File: config.mk
export PLATFORM = asap7
export DESIGN_NAME = vram_arbiter_flat
export DESIGN_NICKNAME = d
export VERILOG_FILES = /design/src/rtl/vram_arb_pkg.sv /design/src/rtl/vram_arbiter_if.sv /design/src/rtl/vram_rd_pipe.sv /design/src/rtl/vram_arbiter.sv /design/src/flat_wrapper.sv
export SDC_FILE = /design/constraint.sdc
export NUM_CORES = 1
export LEC_CHECK = 0
export BUFFER_PORTS_ARGS = -buffer_cell BUFx3_ASAP7_75t_R
export CAP_MARGIN = 20
export CORE_ASPECT_RATIO = 0.7
export CORE_UTILIZATION = 32
export CORNER = WC
export DETAILED_ROUTE_END_ITERATION = 10
export MAX_ROUTING_LAYER = M5
export SLEW_MARGIN = 20
export SYNTH_ARGS = -nofsm -noshare
export SYNTH_HDL_FRONTEND = slang
export SYNTH_SLANG_ARGS = --single-unit
export TNS_END_PERCENT = 1
File: constraint.sdc
# times in ps, capacitances in fF
create_clock -name clk_pix -period 260 [get_ports clk_pix]
set_input_delay 13 -clock clk_pix [delete_from_list [all_inputs] [get_ports clk_pix]]
set_output_delay 13 -clock clk_pix [all_outputs]
set_load 0.5 [all_outputs]
File: src/rtl/vram_arb_pkg.sv
// Shared types and default widths for the video RAM arbiter.
package vram_arb_pkg;

    localparam int VRAM_ADDR_W  = 13;
    localparam int VRAM_DATA_W  = 8;
    localparam int VRAM_STALL_W = 16;

    typedef enum logic [1:0] {
        OWN_NONE,
        OWN_VID,
        OWN_CPU
    } owner_t;

    typedef enum logic [1:0] {
        C_IDLE,
        C_ISSUED,
        C_WAIT,
        C_ACK
    } cpu_state_t;

endpackage

File: src/rtl/vram_arbiter_if.sv
// Bus bundle for the arbiter: video fetch, CPU bridge, RAM macro and stats.
// slave = arbiter side, master = the surrounding video/CPU/RAM logic.
interface vram_arbiter_if
    import vram_arb_pkg::*;
#(
    parameter int ADDR_W  = VRAM_ADDR_W,
    parameter int DATA_W  = VRAM_DATA_W,
    parameter int STALL_W = VRAM_STALL_W
);
    logic               vid_req;
    logic [ADDR_W-1:0]  vid_addr;
    logic [DATA_W-1:0]  vid_data;
    logic               vid_valid;

    logic               cpu_req;
    logic               cpu_we;
    logic [ADDR_W-1:0]  cpu_addr;
    logic [DATA_W-1:0]  cpu_wdata;
    logic               cpu_ack;
    logic [DATA_W-1:0]  cpu_rdata;
    logic               cpu_wait;

    logic [ADDR_W-1:0]  ram_addr;
    logic               ram_we;
    logic [DATA_W-1:0]  ram_wdata;
    logic [DATA_W-1:0]  ram_rdata;

    logic               stat_clr;
    logic [STALL_W-1:0] stall_cnt;

    modport slave (
        input  vid_req, vid_addr, cpu_req, cpu_we, cpu_addr, cpu_wdata,
               ram_rdata, stat_clr,
        output vid_data, vid_valid, cpu_ack, cpu_rdata, cpu_wait,
               ram_addr, ram_we, ram_wdata, stall_cnt
    );

    modport master (
        output vid_req, vid_addr, cpu_req, cpu_we, cpu_addr, cpu_wdata,
               ram_rdata, stat_clr,
        input  vid_data, vid_valid, cpu_ack, cpu_rdata, cpu_wait,
               ram_addr, ram_we, ram_wdata, stall_cnt
    );
endinterface

File: src/rtl/vram_rd_pipe.sv
// Owner-tag pipeline: follows each access through the RAM read latency
// and steers the returned byte to the video or CPU side in c3.
module vram_rd_pipe
    import vram_arb_pkg::*;
#(
    parameter int DATA_W = VRAM_DATA_W
) (
    input  logic              clk_pix,
    input  logic              nreset,
    input  owner_t            i_owner,
    input  logic [DATA_W-1:0] i_ram_rdata,
    output logic [DATA_W-1:0] o_vid_data,
    output logic              o_vid_valid,
    output logic [DATA_W-1:0] o_cpu_rdata,
    output logic              o_cpu_ack
);
    owner_t            r_tag_c1;
    owner_t            r_tag_c2;
    logic [DATA_W-1:0] r_vid_data;
    logic              r_vid_valid;
    logic [DATA_W-1:0] r_cpu_rdata;
    logic              r_cpu_ack;

    always_ff @(posedge clk_pix or negedge nreset) begin
        if (!nreset) begin
            r_tag_c1    <= OWN_NONE;
            r_tag_c2    <= OWN_NONE;
            r_vid_data  <= '0;
            r_vid_valid <= 1'b0;
            r_cpu_rdata <= '0;
            r_cpu_ack   <= 1'b0;
        end else begin
            r_tag_c1    <= i_owner;
            r_tag_c2    <= r_tag_c1;
            r_vid_valid <= (r_tag_c2 == OWN_VID);
            r_cpu_ack   <= (r_tag_c2 == OWN_CPU);
            // ram_rdata belongs to the access tagged two cycles back
            if (r_tag_c2 == OWN_VID) r_vid_data  <= i_ram_rdata;
            if (r_tag_c2 == OWN_CPU) r_cpu_rdata <= i_ram_rdata;
        end
    end

    assign o_vid_data  = r_vid_data;
    assign o_vid_valid = r_vid_valid;
    assign o_cpu_rdata = r_cpu_rdata;
    assign o_cpu_ack   = r_cpu_ack;
endmodule

File: src/rtl/vram_arbiter.sv
// Video-priority arbiter for the single-port video RAM, fixed 3-cycle latency.
// Optional stall counter built only when VRAM_ARB_STATS_EN is defined.
module vram_arbiter
    import vram_arb_pkg::*;
#(
    parameter int ADDR_W  = VRAM_ADDR_W,
    parameter int DATA_W  = VRAM_DATA_W,
    parameter int STALL_W = VRAM_STALL_W
) (
    input logic           clk_pix,
    input logic           nreset,
    vram_arbiter_if.slave bus
);
    cpu_state_t        r_state;
    logic [ADDR_W-1:0] r_ram_addr;
    logic              r_ram_we;
    logic [DATA_W-1:0] r_ram_wdata;
    logic              w_vid_gnt;
    logic              w_cpu_gnt;
    owner_t            w_owner;

    assign w_vid_gnt    = bus.vid_req;
    assign w_cpu_gnt    = !bus.vid_req && bus.cpu_req && (r_state == C_IDLE);
    assign bus.cpu_wait = bus.cpu_req && (r_state == C_IDLE) && bus.vid_req;
    assign w_owner      = w_vid_gnt ? OWN_VID : (w_cpu_gnt ? OWN_CPU : OWN_NONE);

    always_ff @(posedge clk_pix or negedge nreset) begin
        if (!nreset) begin
            r_ram_addr  <= '0;
            r_ram_we    <= 1'b0;
            r_ram_wdata <= '0;
        end else begin
            r_ram_we <= w_cpu_gnt && bus.cpu_we;
            // idle cycles leave the address parked on the last access
            if (w_vid_gnt) begin
                r_ram_addr <= bus.vid_addr;
            end else if (w_cpu_gnt) begin
                r_ram_addr  <= bus.cpu_addr;
                r_ram_wdata <= bus.cpu_wdata;
            end
        end
    end

    // ack coincides with C_ACK; the request is not re-sampled until C_IDLE
    always_ff @(posedge clk_pix or negedge nreset) begin
        if (!nreset) begin
            r_state <= C_IDLE;
        end else begin
            case (r_state)
                C_IDLE:   if (w_cpu_gnt) r_state <= C_ISSUED;
                C_ISSUED: r_state <= C_WAIT;
                C_WAIT:   r_state <= C_ACK;
                default:  r_state <= C_IDLE;
            endcase
        end
    end

    assign bus.ram_addr  = r_ram_addr;
    assign bus.ram_we    = r_ram_we;
    assign bus.ram_wdata = r_ram_wdata;

    vram_rd_pipe #(.DATA_W(DATA_W)) u_rd_pipe (
        .clk_pix     (clk_pix),
        .nreset      (nreset),
        .i_owner     (w_owner),
        .i_ram_rdata (bus.ram_rdata),
        .o_vid_data  (bus.vid_data),
        .o_vid_valid (bus.vid_valid),
        .o_cpu_rdata (bus.cpu_rdata),
        .o_cpu_ack   (bus.cpu_ack)
    );

`ifdef VRAM_ARB_STATS_EN
    logic [STALL_W-1:0] r_stall_cnt;

    always_ff @(posedge clk_pix or negedge nreset) begin
        if (!nreset)
            r_stall_cnt <= '0;
        else if (bus.stat_clr)
            r_stall_cnt <= '0;
        else if (bus.cpu_wait && (r_stall_cnt != '1))
            r_stall_cnt <= r_stall_cnt + 1'b1;
    end

    assign bus.stall_cnt = r_stall_cnt;
`else
    logic w_unused_stat_clr;
    assign w_unused_stat_clr = bus.stat_clr;
    assign bus.stall_cnt     = '0;
`endif
endmodule

File: src/flat_wrapper.sv
// flat-port wrapper written by rule: the top's interface ports become plain ports
module vram_arbiter_flat import vram_arb_pkg::*;
#(
    parameter int ADDR_W  = VRAM_ADDR_W,
    parameter int DATA_W  = VRAM_DATA_W,
    parameter int STALL_W = VRAM_STALL_W
)
  (clk_pix, nreset, bus_vid_req, bus_vid_addr, bus_cpu_req, bus_cpu_we, bus_cpu_addr, bus_cpu_wdata, bus_ram_rdata, bus_stat_clr, bus_vid_data, bus_vid_valid, bus_cpu_ack, bus_cpu_rdata, bus_cpu_wait, bus_ram_addr, bus_ram_we, bus_ram_wdata, bus_stall_cnt);
  vram_arbiter_if #(.ADDR_W(ADDR_W), .DATA_W(DATA_W), .STALL_W(STALL_W)) bus_i ();
  input logic clk_pix;
  input logic nreset;
  input wire logic [$bits(bus_i.vid_req)-1:0] bus_vid_req;
  input wire logic [$bits(bus_i.vid_addr)-1:0] bus_vid_addr;
  input wire logic [$bits(bus_i.cpu_req)-1:0] bus_cpu_req;
  input wire logic [$bits(bus_i.cpu_we)-1:0] bus_cpu_we;
  input wire logic [$bits(bus_i.cpu_addr)-1:0] bus_cpu_addr;
  input wire logic [$bits(bus_i.cpu_wdata)-1:0] bus_cpu_wdata;
  input wire logic [$bits(bus_i.ram_rdata)-1:0] bus_ram_rdata;
  input wire logic [$bits(bus_i.stat_clr)-1:0] bus_stat_clr;
  output wire logic [$bits(bus_i.vid_data)-1:0] bus_vid_data;
  output wire logic [$bits(bus_i.vid_valid)-1:0] bus_vid_valid;
  output wire logic [$bits(bus_i.cpu_ack)-1:0] bus_cpu_ack;
  output wire logic [$bits(bus_i.cpu_rdata)-1:0] bus_cpu_rdata;
  output wire logic [$bits(bus_i.cpu_wait)-1:0] bus_cpu_wait;
  output wire logic [$bits(bus_i.ram_addr)-1:0] bus_ram_addr;
  output wire logic [$bits(bus_i.ram_we)-1:0] bus_ram_we;
  output wire logic [$bits(bus_i.ram_wdata)-1:0] bus_ram_wdata;
  output wire logic [$bits(bus_i.stall_cnt)-1:0] bus_stall_cnt;
  assign bus_i.vid_req = bus_vid_req;
  assign bus_i.vid_addr = bus_vid_addr;
  assign bus_i.cpu_req = bus_cpu_req;
  assign bus_i.cpu_we = bus_cpu_we;
  assign bus_i.cpu_addr = bus_cpu_addr;
  assign bus_i.cpu_wdata = bus_cpu_wdata;
  assign bus_i.ram_rdata = bus_ram_rdata;
  assign bus_i.stat_clr = bus_stat_clr;
  assign bus_vid_data = bus_i.vid_data;
  assign bus_vid_valid = bus_i.vid_valid;
  assign bus_cpu_ack = bus_i.cpu_ack;
  assign bus_cpu_rdata = bus_i.cpu_rdata;
  assign bus_cpu_wait = bus_i.cpu_wait;
  assign bus_ram_addr = bus_i.ram_addr;
  assign bus_ram_we = bus_i.ram_we;
  assign bus_ram_wdata = bus_i.ram_wdata;
  assign bus_stall_cnt = bus_i.stall_cnt;
  vram_arbiter #(.ADDR_W(ADDR_W), .DATA_W(DATA_W), .STALL_W(STALL_W)) u_core (.clk_pix(clk_pix), .nreset(nreset), .bus(bus_i));
endmodule
==> run summary, run 1 <==
==============================================================================
Global placer's final weighted congestion                                0.576
Routed length per instance                                             1.49 µm
Number of buffers created by CTS                                             5
Max-capacitance violation count                                              0
Clock-pin slew on the worst setup and hold paths                         41 ps
List of most frequent post-synthesis cells                        INVx1_ASAP7_75t_R, DFFASRHQNx1_ASAP7_75t_R, BUFx2_ASAP7_75t_R, AO21x1_ASAP7_75t_R, AND3x1_ASAP7_75t_R
Switching component of the power                                    0.000185 W
Switching power as a share of total power                                30.2%
Min Clock Period, post-route                                            298 ps
Max_slew headroom                                                        63.8%
Most common cell in the netlist                                   INVx1_ASAP7_75t_R
Setup-violating endpoint count in the final report                          32
Proportion of power drawn by flip-flops and latches                      38.6%
Sum Neg Setup Slack                                                    -778 ps
Detailed placer's ending HPWL                                           543 µm
Startpoint type of the worst setup path                                   flop
Clock share of power                                                     16.2%
Largest net degree at the start of global routing                           47
Die Width                                                              14.1 µm
Upper clock frequency limit                                           3360 MHz
Worst hold stages                                                            5
Core Area                                                             97.1 µm²
Run status                                                        finished with violations
Type of destination of the critical path                                  flop
Source of the worst register-to-register timing path              u_core.r_state[0]$_DFFE_PN0P_
Clock sink count                                                            46
Violations in the final reports                                   setup timing
Power per unit of standard cell area                              11800 mW/mm²
Chain of cells forming the critical path                          BUFx3 > NAND2x2 > BUFx3 > OA211x2 > AOI221x1
Maximum fanout count along the critical path                                 6
Crit path top cell by count                                       BUFx3_ASAP7_75t_R
Crit-path max cell delay                                                 97 ps
Syn_area_per_cell                                                    0.140 µm²
Reg-to-reg slack, setup                                                 -38 ps
Share of post-route cells with drive strength above 1                    50.2%
Number of cell rows                                                         30
Number of ports placed on the die boundary                                 105
Number of distinct library cells after synthesis                            20
Total congestion overflow after global routing                               0
Total of warnings raised by yosys                                            1
Power Internal                                                      0.000427 W
Path category of the worst min-delay check                              in2reg
Total global-route track usage                                           8.69%
Comb pwr share                                                           45.2%
Area share of the leading cell type in the synthesized netlist           53.6%
Synthesized instance count                                                 232
Number of failing hold endpoints at the final stage                          0
Number of global-route vias before repair                                 2812
Insertion delay of the later-clocked pin in the worst-skew pair          83 ps
Crit share post-route                                                     115%
Via total after detailed routing                                          2895
Net count reported at finish                                               515
RR Endpoint                                                       u_core.bus.ram_addr[5]$_DFFE_PN0P_
Maximum count of clock buffers along a single path                           2
#FFs+latches synth                                                          46
Setup repair after global routing missed its margin                       true
Hold path startpoint                                              bus_cpu_addr[3]
Leakage component of the power                                          512 nW
Placed cell area                                                      43.9 µm²
Initial core utilization                                                 33.5%
Arrival time of the worst setup path                                    350 ps
Deepest level of the CTS H-tree                                              2
Category of the most critical setup path                               reg2reg
Mapped Area                                                           32.6 µm²
Async SR Flop Fraction                                                    100%
Sequential-to-total area share from yosys stat                           53.6%
Pins Over Slew Limit                                                         0
Number of DRC markers in iteration 0                                        68
Total of buffers placed on input and output ports                           87
TritonCTS clock tree                                                      done
Cell at the root of the clock tree                                BUFx4_ASAP7_75t_R
FF-to-FF path depth                                                          5
Die Area                                                               147 µm²
Detail-routed via count per cell                                          5.48
Pre-Repair DR Iteration Count                                                4
Height of the chip                                                     10.4 µm
Post-route DRC                                                               0
Top FF cell, synth                                                DFFASRHQNx1_ASAP7_75t_R
Final Cell Area                                                       51.8 µm²
Hold slack final                                                       4.47 ps
Crit path required time                                                 313 ps
Antenna diode count                                                          0
Synth-to-Final Area Change                                               59.2%
Cell with the biggest individual delay on the critical path       DFFASRHQNx1_ASAP7_75t_R
Final Worst Setup Slack                                               -37.8 ps
DRT Wirelength                                                          786 µm
First-pass GRT wire length                                             1.27 mm
Worst slew pin tran                                                     116 ps
Synth area leader                                                 DFFASRHQNx1_ASAP7_75t_R
VDD IR-drop max                                                        3130 µV
Cells taking the most area after synthesis                        DFFASRHQNx1_ASAP7_75t_R, INVx1_ASAP7_75t_R, AOI221x1_ASAP7_75t_R
Count of nets left with antenna violations after detail routing              0
Worst Clk Skew                                                         5.11 ps
Sink of the worst hold path                                       u_core.bus.ram_addr[3]$_DFFE_PN0P_
==============================================================================
worst max-delay path: cells and delay by family (launching register included):
kind	cells	cell delay, ps
buffers and inverters	2	76
flip-flops	1	97
AND/OR/NAND/NOR	1	21
AO/OA/AOI/OAI	2	72
power groups by stage:
stage,Combinational (W),Sequential [W],Clock [W]
after floorplan,0.000132,0.000241,0
after global placement,0.000238,0.000241,0
after detailed placement,0.000238,0.000242,0
after CTS,0.000279,0.000236,0.000104
after global routing,0.000294,0.000239,0.000107
final,0.000277,0.000236,0.0000994
cells by family (layout without fill, tap and decap cells):
kind of cell / count (synthesis) / in the layout / share of synthesized area (%)
other cells: 2 / 62 / 0.269
buf+inv: 101 / 277 / 16.8
flops: 46 / 46 / 53.6
xor+xnor: 1 / 1 / 0.493
simple gates: 29 / 29 / 8.28
compound gates: 53 / 53 / 20.6
cell usage in the layout, fill, tap and decap left out, types with 10 or more instances in the layout:
master / instances
AND3x1_ASAP7_75t_R: 14
AO21x1_ASAP7_75t_R: 16
AOI221x1_ASAP7_75t_R: 13
BUFx2_ASAP7_75t_R: 91
BUFx3_ASAP7_75t_R: 98
DFFASRHQNx1_ASAP7_75t_R: 46
INVx1_ASAP7_75t_R: 71
OA211x2_ASAP7_75t_R: 13
OA21x2_ASAP7_75t_R: 10
TIEHIx1_ASAP7_75t_R: 46
TIELOx1_ASAP7_75t_R: 16
area by class of cell:
type	instances	area [µm²]
repair buffers	195	16.1
well taps	60	1.75
tie cells	62	2.71
inverters	74	3.28
clock inverters	2	0.190
multi-input cells	83	9.68
fillers	517	45.3
clock buffers	6	0.714
flip-flops and latches	46	17.4
how the worst max path moves through the flow:
stage / from / to / slack (ps) / cells after the start
4_1_cts: u_core.r_state[0]$_DFFE_PN0P_ / bus_cpu_wait / -39 / 3
3_5_place_dp: u_core.r_state[0]$_DFFE_PN0P_ / u_core.bus.ram_addr[8]$_DFFE_PN0P_ / -15 / 4
5_1_grt: u_core.r_state[1]$_DFFE_PN0P_ / bus_cpu_wait / -48 / 3
6_report: u_core.r_state[0]$_DFFE_PN0P_ / u_core.bus.ram_addr[5]$_DFFE_PN0P_ / -38 / 5
2_1_floorplan: u_core.r_state[1]$_DFFE_PN0P_ / u_core.bus.ram_addr[10]$_DFFE_PN0P_ / -29 / 4
3_3_place_gp: u_core.r_state[1]$_DFFE_PN0P_ / u_core.bus.ram_addr[0]$_DFFE_PN0P_ / -10 / 4
metrics by stage:
| step | worst slack [ps] | power [W] | instances | util [%] |
|---|---|---|---|---|
| after floorplan | -28.7 | 0.000373 | 292 | - |
| after global placement | -10.4 | 0.000480 | 429 | 45.3 |
| after detailed placement | -15.4 | 0.000481 | 429 | 45.3 |
| after CTS | -39.2 | 0.000619 | 528 | 53.4 |
| after global routing | -48.2 | 0.000640 | 528 | 53.4 |
| final | -37.8 | 0.000612 | 528 | 53.4 |
registers in the layout, summed over array words and instances, names as in the netlist:
register / flops
u_core.bus.ram_addr: 13
u_core.bus.ram_wdata: 8
u_core.bus.ram_we: 1
u_core.r_state: 2
u_core.u_rd_pipe.o_cpu_ack: 1
u_core.u_rd_pipe.o_cpu_rdata: 8
u_core.u_rd_pipe.o_vid_data: 8
u_core.u_rd_pipe.o_vid_valid: 1
u_core.u_rd_pipe.r_tag_c1: 2
u_core.u_rd_pipe.r_tag_c2: 2
per-layer routing:
layer  vias to the layer above  global-route usage, %  wire length [µm]  part of all wire [%]
M7                           -                      -                 0                     0
M6                           0                      -                 0                     0
M5                           0                   2.56                45                   5.7
M4                          57                   3.11                88                    11
M3                         192                   12.1               339                    43
M2                        1520                   15.2               312                    40
M1                        1126                      -                 -                     -
repair_timing:
item / in CTS / in global routing
endpoints found under the setup margin: 40 / 40
setup buffers: 4 / 0
hold buffers: 85 / 0
endpoints found under the hold margin: 86 / 0
cloned: 2 / 0
pin swaps: 6 / 0
(Power assumes the default switching activity.)
==> run 2: changes to the inputs <==
--- a/config.mk
+++ b/config.mk
@@ -5,7 +5,7 @@
 export SDC_FILE = /design/constraint.sdc
 export NUM_CORES = 1
 export LEC_CHECK = 0
-export BUFFER_PORTS_ARGS = -buffer_cell BUFx3_ASAP7_75t_R
+export BUFFER_PORTS_ARGS = -buffer_cell BUFx4_ASAP7_75t_R
 export CAP_MARGIN = 20
 export CORE_ASPECT_RATIO = 0.7
 export CORE_UTILIZATION = 32
==> run summary, run 2 (synthesis gave the netlist of run 1 again) <==
====================================================================================
Number of cell rows                                                               30   unchanged
Post-route DRC                                                                     0   unchanged
Deepest level of the CTS H-tree                                                    2   unchanged
Max-capacitance violation count                                                    0   unchanged
Share of post-route cells with drive strength above 1                          50.0%   was 50.2%
Worst hold stages                                                                  3   was 5
Number of ports placed on the die boundary                                       105   unchanged
DRT Wirelength                                                                777 µm   was 786 µm
Count of nets left with antenna violations after detail routing                    0   unchanged
Count of buffering cells on the critical path with inverters included              2   unchanged
Arrival time of the worst setup path                                          293 ps   was 350 ps
Setup-violating endpoint count in the final report                                34   was 32
First-pass GRT wire length                                                   1.27 mm   about the same
Pre-Repair DR Iteration Count                                                      4   unchanged
Number of DRC markers in iteration 0                                              94   was 68
Via total after detailed routing                                                2806   was 2895
Family with the most delay on the worst path                              flip-flops   unchanged
Cell at the root of the clock tree                                      BUFx4_ASAP7_75t_R   unchanged
Category of the most critical setup path                                     reg2out   was reg2reg
Chain of cells forming the critical path                                BUFx3 > AND4x1 > BUFx4f   was BUFx3 > NAND2x2 > BUFx3 > OA211x2 > AOI221x1
Height of the chip                                                           10.4 µm   unchanged
Crit-path max cell delay                                                      100 ps   was 97 ps
Worst Clk Skew                                                               6.63 ps   was 5.11 ps
Path category of the worst min-delay check                                    in2reg   unchanged
Maximum fanout count along the critical path                                       2   was 6
Detail-routed via count per cell                                                5.50   was 5.48
VDD IR-drop max                                                              3290 µV   was 3130 µV
Number of failing hold endpoints at the final stage                                0   unchanged
Comb pwr share                                                                 46.4%   was 45.2%
Final total power                                                         0.000625 W   was 0.000612 W
Most common cell after layout, fill and taps aside                      BUFx2_ASAP7_75t_R   was BUFx3_ASAP7_75t_R
Pins Over Slew Limit                                                               0   unchanged
Routed length per instance                                                   1.52 µm   was 1.49 µm
Net count reported at finish                                                     497   was 515
Crit path required time                                                       247 ps   was 313 ps
Type of destination of the critical path                                 output port   was flop
Clock sink count                                                                  46   unchanged
Maximum count of clock buffers along a single path                                 2   unchanged
M2 routed wirelength after detailed routing                                   295 µm   was 312 µm
Clock share of power                                                           15.4%   was 16.2%
Worst slew pin tran                                                           116 ps   about the same
Largest net degree at the start of global routing                                 47   unchanged
Worst slack at placement                                                    -17.2 ps   was -15.4 ps
Crit share post-route                                                           118%   was 115%
Max_slew headroom                                                              63.8%   about the same
Violations in the final reports                                         setup timing   unchanged
Total global-route track usage                                                 8.55%   was 8.69%
Crit path depth                                                                    3   was 5
Die Width                                                                    14.1 µm   unchanged
Total congestion overflow after global routing                                     0   unchanged
Die Area                                                                     147 µm²   unchanged
Synth-to-Final Area Change                                                     61.5%   was 59.2%
Max reg flops                                                                     13   unchanged
Total of buffers placed on input and output ports                                 87   unchanged
Detailed placer's ending HPWL                                                 557 µm   was 543 µm
Final Worst Setup Slack                                                     -46.5 ps   was -37.8 ps
Switching component of the power                                          0.000195 W   was 0.000185 W
Run status                                                              finished with violations   unchanged
Power Internal                                                            0.000429 W   was 0.000427 W
Insertion delay of the later-clocked pin in the worst-skew pair                85 ps   was 83 ps
Setup repair after global routing missed its margin                             true   unchanged
FF-to-FF path depth                                                                4   was 5
Core Area                                                                   97.1 µm²   unchanged
Proportion of power drawn by flip-flops and latches                            38.2%   was 38.6%
Cell with the biggest individual delay on the critical path             DFFASRHQNx1_ASAP7_75t_R   unchanged
Startpoint type of the worst setup path                                         flop   unchanged
Clock-pin slew on the worst setup and hold paths                               46 ps   was 41 ps
Initial core utilization                                                       33.5%   unchanged
Leakage component of the power                                                529 nW   was 512 nW
Final design utilization                                                       54.1%   was 53.4%
Number of global-route vias before repair                                       2842   was 2812
Highest-count cells in the layout ignoring fill and taps                BUFx2_ASAP7_75t_R, INVx1_ASAP7_75t_R, BUFx4_ASAP7_75t_R   was BUFx3_ASAP7_75t_R, BUFx2_ASAP7_75t_R, INVx1_ASAP7_75t_R
Total M4 wirelength after detailed routing                                     95 µm   was 88 µm
Power per unit of standard cell area                                    11900 mW/mm²   was 11800 mW/mm²
Antenna diode count                                                                0   unchanged
Global placer's final weighted congestion                                      0.580   was 0.576
TritonCTS clock tree                                                            done   unchanged
Min Clock Period, post-route                                                  306 ps   was 298 ps
Number of buffers created by CTS                                                   5   unchanged
Upper clock frequency limit                                                 3260 MHz   was 3360 MHz
DR WL M3                                                                      345 µm   was 339 µm
Switching power as a share of total power                                      31.2%   was 30.2%
====================================================================================
==> run 2: power groups by stage <==
stage                     clock network (W)  logic (W)  registers [W]
after floorplan                           0   0.000132       0.000241
after global placement                    0   0.000252       0.000242
after detailed placement                  0   0.000252       0.000243
after CTS                         0.0000999   0.000281       0.000236
after global routing               0.000103   0.000306       0.000241
final                             0.0000965   0.000290       0.000239
==> run 2: path summary, 6_finish.rpt <==
path                            slack [ps]                              startpoint                                endpoint
worst max register to register         -42           u_core.r_state[1]$_DFFE_PN0P_     u_core.bus.ram_wdata[7]$_DFFE_PN0P_
worst min register to register          63  u_core.u_rd_pipe.r_tag_c1[1]$_DFF_PN0_  u_core.u_rd_pipe.r_tag_c2[1]$_DFF_PN0_
worst min-delay path                     4                             bus_cpu_req  u_core.u_rd_pipe.r_tag_c1[1]$_DFF_PN0_
max in group asynchronous              191                                  nreset    u_core.u_rd_pipe.o_cpu_ack$_DFF_PN0_
worst max-delay path                   -46           u_core.r_state[1]$_DFFE_PN0P_                            bus_cpu_wait
min in group asynchronous               23                                  nreset     u_core.bus.ram_wdata[2]$_DFFE_PN0P_
==> run 2: per-layer routing <==
layer	up-vias	track usage, %	share of wire [%]
M1	1090	-	-
M2	1476	14.6	38
M3	183	12.1	44
M4	57	3.44	12
M5	0	2.25	5.1
M6	0	-	0
M7	-	-	0
==> run 2: final cells by class <==
class	instances	area, µm²
inverter	74	3.40
clock inverter	3	0.554
clock buffer	5	0.510
fill	556	44.5
tap	60	1.75
sequential	46	17.4
multi-input combinational	83	9.68
timing repair buffer	177	16.5
tie	62	2.71
==> run 2: per-stage QoR <==
step           area [µm²]  hold slack (ps)  setup TNS, ps  std cells
4_1_cts              51.8            0.261           -980        509
3_3_place_gp         45.3             57.7           -308        429
5_1_grt              52.6             1.75          -1238        510
3_5_place_dp         45.3             58.4           -449        429
6_report             52.6             4.17           -917        510
2_1_floorplan        35.2            -15.2           -829        292
==> run 2: what timing repair did <==
item,4_1_cts,5_1_grt
pin swaps,0,1
gates cloned,0,0
setup buffers,4,0
hold endpoints to repair,77,2
hold buffers,68,1
endpoints found under the setup margin,42,71
==> run 2: worst register-to-register path, stage by stage (launching register included) <==
cell	delay (ps)
DFFASRHQNx1_ASAP7_75t_R	100
BUFx2_ASAP7_75t_R	42
AND4x2_ASAP7_75t_R	62
BUFx6f_ASAP7_75t_R	36
OA21x2_ASAP7_75t_R	35
==> run 3: changes to the inputs <==
--- a/config.mk
+++ b/config.mk
@@ -15,5 +15,7 @@
 export SLEW_MARGIN = 20
 export SYNTH_ARGS = -nofsm -noshare
 export SYNTH_HDL_FRONTEND = slang
+export SYNTH_HIERARCHICAL = 1
+export SYNTH_MINIMUM_KEEP_SIZE = 0
 export SYNTH_SLANG_ARGS = --single-unit
 export TNS_END_PERCENT = 1
==> run summary, run 3 <==
==============================================================================
Run status                                                        finished with violations   unchanged
Violations in the final reports                                   setup timing   unchanged
Final Worst Setup Slack                                               -38.2 ps   was -46.5 ps
Clock share of power                                                     14.1%   was 15.4%
Number of failing hold endpoints at the final stage                          0   unchanged
Pins Over Slew Limit                                                         0   unchanged
Number of ports placed on the die boundary                                 105   unchanged
Number of cell rows                                                         31   was 30
Sequential-to-total area share from yosys stat                           52.2%   was 53.6%
Placed cell area                                                      45.4 µm²   was 45.3 µm²
Worst hold stages                                                            4   was 3
Share of post-route cells with drive strength above 1                    50.2%   was 50.0%
Number of global-route vias before repair                                 2772   was 2842
Net count reported at finish                                               487   was 497
Crit path required time                                                 309 ps   was 247 ps
Largest net degree at the start of global routing                           47   unchanged
Most common cell in the netlist                                   INVx1_ASAP7_75t_R   unchanged
Final total power                                                   0.000606 W   was 0.000625 W
Total global-route track usage                                           8.31%   was 8.55%
Comb pwr share                                                           46.9%   was 46.4%
Height of the chip                                                     10.5 µm   was 10.4 µm
Most common cell after layout, fill and taps aside                BUFx4_ASAP7_75t_R   was BUFx2_ASAP7_75t_R
Type of destination of the critical path                                  flop   was output port
Upper clock frequency limit                                           3350 MHz   was 3260 MHz
Die Width                                                              14.2 µm   was 14.1 µm
Setup repair after global routing missed its margin                       true   unchanged
Antenna diode count                                                          0   unchanged
Count of nets left with antenna violations after detail routing              0   unchanged
Crit share post-route                                                     115%   was 118%
Deepest level of the CTS H-tree                                              2   unchanged
Power per unit of standard cell area                              11700 mW/mm²   was 11900 mW/mm²
Detail-routed via count per cell                                          5.52   was 5.50
Number of DRC markers in iteration 0                                        44   was 94
Leakage component of the power                                          517 nW   was 529 nW
Via total after detailed routing                                          2772   was 2806
Total of warnings raised by yosys                                           34   was 1
Number of buffers created by CTS                                             5   unchanged
Count of filler cells inserted in the layout                               570   was 556
Power Internal                                                      0.000426 W   was 0.000429 W
FF-to-FF path depth                                                          5   was 4
Proportion of power drawn by flip-flops and latches                      39.0%   was 38.2%
M4 track utilization from global routing                                 3.40%   was 3.44%
Setup-violating endpoint count in the final report                          24   was 34
Category of the most critical setup path                               reg2reg   was reg2out
Worst Clk Skew                                                         4.73 ps   was 6.63 ps
Insertion delay of the later-clocked pin in the worst-skew pair          82 ps   was 85 ps
Total congestion overflow after global routing                               0   unchanged
Count of non-filler cells in the finished layout                           502   was 510
Number of placed instances, taps included                                  425   was 429
TritonCTS clock tree                                                      done   unchanged
Highest-count cells in the layout ignoring fill and taps          BUFx4_ASAP7_75t_R, INVx1_ASAP7_75t_R, BUFx2_ASAP7_75t_R   was BUFx2_ASAP7_75t_R, INVx1_ASAP7_75t_R, BUFx4_ASAP7_75t_R
Min Clock Period, post-route                                            298 ps   was 306 ps
M2 Track Usage GR                                                        13.5%   was 14.6%
Die Area                                                               150 µm²   was 147 µm²
Highest-utilization routing layer at the global route stage                 M2   unchanged
Startpoint type of the worst setup path                                   flop   unchanged
Synth-to-Final Area Change                                               54.7%   was 61.5%
Synth area leader                                                 DFFASRHQNx1_ASAP7_75t_R   unchanged
Final design utilization                                                 50.8%   was 54.1%
Clock-pin slew on the worst setup and hold paths                         38 ps   was 46 ps
Switching power as a share of total power                                29.7%   was 31.2%
Routed length per instance                                             1.50 µm   was 1.52 µm
Pre-Repair DR Iteration Count                                                2   was 4
M3 usage                                                                 11.8%   was 12.1%
Final Cell Area                                                       51.6 µm²   was 52.6 µm²
Total of buffers placed on input and output ports                           87   unchanged
List of most frequent post-synthesis cells                        INVx1_ASAP7_75t_R, DFFASRHQNx1_ASAP7_75t_R, BUFx2_ASAP7_75t_R   was INVx1_ASAP7_75t_R, DFFASRHQNx1_ASAP7_75t_R, BUFx2_ASAP7_75t_R, AO21x1_ASAP7_75t_R, AND3x1_ASAP7_75t_R
Detailed placer's ending HPWL                                           552 µm   was 557 µm
Initial core utilization                                                 32.8%   was 33.5%
Area share of the leading cell type in the synthesized netlist           52.2%   was 53.6%
Max reg flops                                                               13   unchanged
Max_slew headroom                                                        62.0%   was 63.8%
Cell at the root of the clock tree                                BUFx4_ASAP7_75t_R   unchanged
Core Area                                                              102 µm²   was 97.1 µm²
DRT Wirelength                                                          753 µm   was 777 µm
Clock sink count                                                            46   unchanged
Path category of the worst min-delay check                              in2reg   unchanged
Global placer's final weighted congestion                                0.559   was 0.580
Synthesized instance count                                                 233   was 232
Worst slew pin tran                                                     122 ps   was 116 ps
Top FF cell, synth                                                DFFASRHQNx1_ASAP7_75t_R   unchanged
First-pass GRT wire length                                             1.23 mm   was 1.27 mm
VDD IR-drop max                                                        3080 µV   was 3290 µV
Arrival time of the worst setup path                                    347 ps   was 293 ps
Maximum fanout count along the critical path                                21   was 2
Post-route DRC                                                               0   unchanged
Syn_area_per_cell                                                    0.143 µm²   was 0.140 µm²
Max-capacitance violation count                                              0   unchanged
Switching component of the power                                    0.000180 W   was 0.000195 W
Async SR Flop Fraction                                                    100%   unchanged
Maximum count of clock buffers along a single path                           2   unchanged
Cells taking the most area after synthesis                        DFFASRHQNx1_ASAP7_75t_R, INVx1_ASAP7_75t_R, AOI221x1_ASAP7_75t_R   unchanged
Mapped Area                                                           33.4 µm²   was 32.6 µm²
#FFs+latches synth                                                          46   unchanged
Number of distinct library cells after synthesis                            24   was 20
==============================================================================
==> run 3: cell types whose count changed after synthesis, sizes merged <==
cell,delta
TIEHI,+1
OA21,+1
AND3,-1
==> run 3: final timing paths <==
check,slack (ps),to,startpoint
hold reg to reg,64,u_core/u_rd_pipe/r_tag_c2[0]$_DFF_PN0_,u_core/u_rd_pipe/r_tag_c1[0]$_DFF_PN0_
setup reg to reg,-38,u_core/bus.ram_addr[6]$_DFFE_PN0P_,u_core/r_state[0]$_DFFE_PN0P_
setup / recovery,-38,u_core/bus.ram_addr[6]$_DFFE_PN0P_,u_core/r_state[0]$_DFFE_PN0P_
hold / removal,0.7,u_core/bus.ram_addr[1]$_DFFE_PN0P_,bus_vid_addr[1]
max in group asynchronous,208,u_core/bus.ram_addr[12]$_DFFE_PN0P_,nreset
min in group asynchronous,4,u_core/bus.ram_wdata[6]$_DFFE_PN0P_,nreset
==> run 3: logic make-up (layout without fill, tap and decap cells) <==
family          after synthesis  after routing  share of synthesized area, %
buf+inv                     101            249                          17.7
other cells                   3             62                         0.393
simple gates                 28             28                          8.17
flops                        46             46                          52.2
compound gates               54             54                          21.0
xor+xnor                      1              1                         0.481
==> run 3: final cells by class <==
| cell class | count | area, µm² | area share (%) |
|---|---|---|---|
| sequential | 46 | 17.4 | 33.8 |
| clock buffer | 6 | 0.583 | 1.13 |
| multi-input combinational | 83 | 9.89 | 19.2 |
| inverter | 74 | 3.43 | 6.64 |
| tap | 62 | 1.81 | 3.50 |
| timing repair buffer | 167 | 15.6 | 30.2 |
| tie | 62 | 2.71 | 5.25 |
| clock inverter | 2 | 0.160 | 0.311 |
==> run 3: repair_timing <==
action / in CTS / in global routing
setup buffers: 4 / 0
hold buffers: 65 / 0
pin swaps: 9 / 5
endpoints found under the hold margin: 77 / 0
setup endpoints to repair: 23 / 57
==> run 3: worst max-delay path, stage by stage, from the launching register on <==
cell and delay, ps:
DFFASRHQNx1_ASAP7_75t_R 95, BUFx3_ASAP7_75t_R 34, NAND2x1_ASAP7_75t_R 15, BUFx6f_ASAP7_75t_R 38, OA211x2_ASAP7_75t_R 54, AOI221x1_ASAP7_75t_R 25
==> run 3: routing by layer <==
| metal | up-vias | routed length, µm |
|---|---|---|
| M7 | - | 0 |
| M1 | 1070 | - |
| M2 | 1444 | 277 |
| M6 | 0 | 0 |
| M3 | 183 | 337 |
| M4 | 75 | 84 |
| M5 | 0 | 53 |
==> run 3: power groups by stage <==
| stage | sequential, W | combinational, W | clock (W) |
|---|---|---|---|
| finish | 0.000236 | 0.000284 | 0.0000856 |
| global route | 0.000239 | 0.000300 | 0.0000937 |
| CTS | 0.000236 | 0.000281 | 0.0000898 |
| detailed placement | 0.000242 | 0.000257 | 0 |
| global placement | 0.000241 | 0.000256 | 0 |
| floorplan | 0.000242 | 0.000143 | 0 |
==> run 3: stage by stage <==
| stage | hold WS [ps] | worst slack [ps] | setup TNS (ps) |
|---|---|---|---|
| 3_5_place_dp | 59.8 | -15.1 | -252 |
| 6_report | 0.696 | -38.2 | -731 |
| 2_1_floorplan | -15.2 | -27.2 | -552 |
| 5_1_grt | 0.764 | -50.9 | -981 |
| 4_1_cts | 0.395 | -42.5 | -723 |
| 3_3_place_gp | 57.7 | -11.1 | -199 |
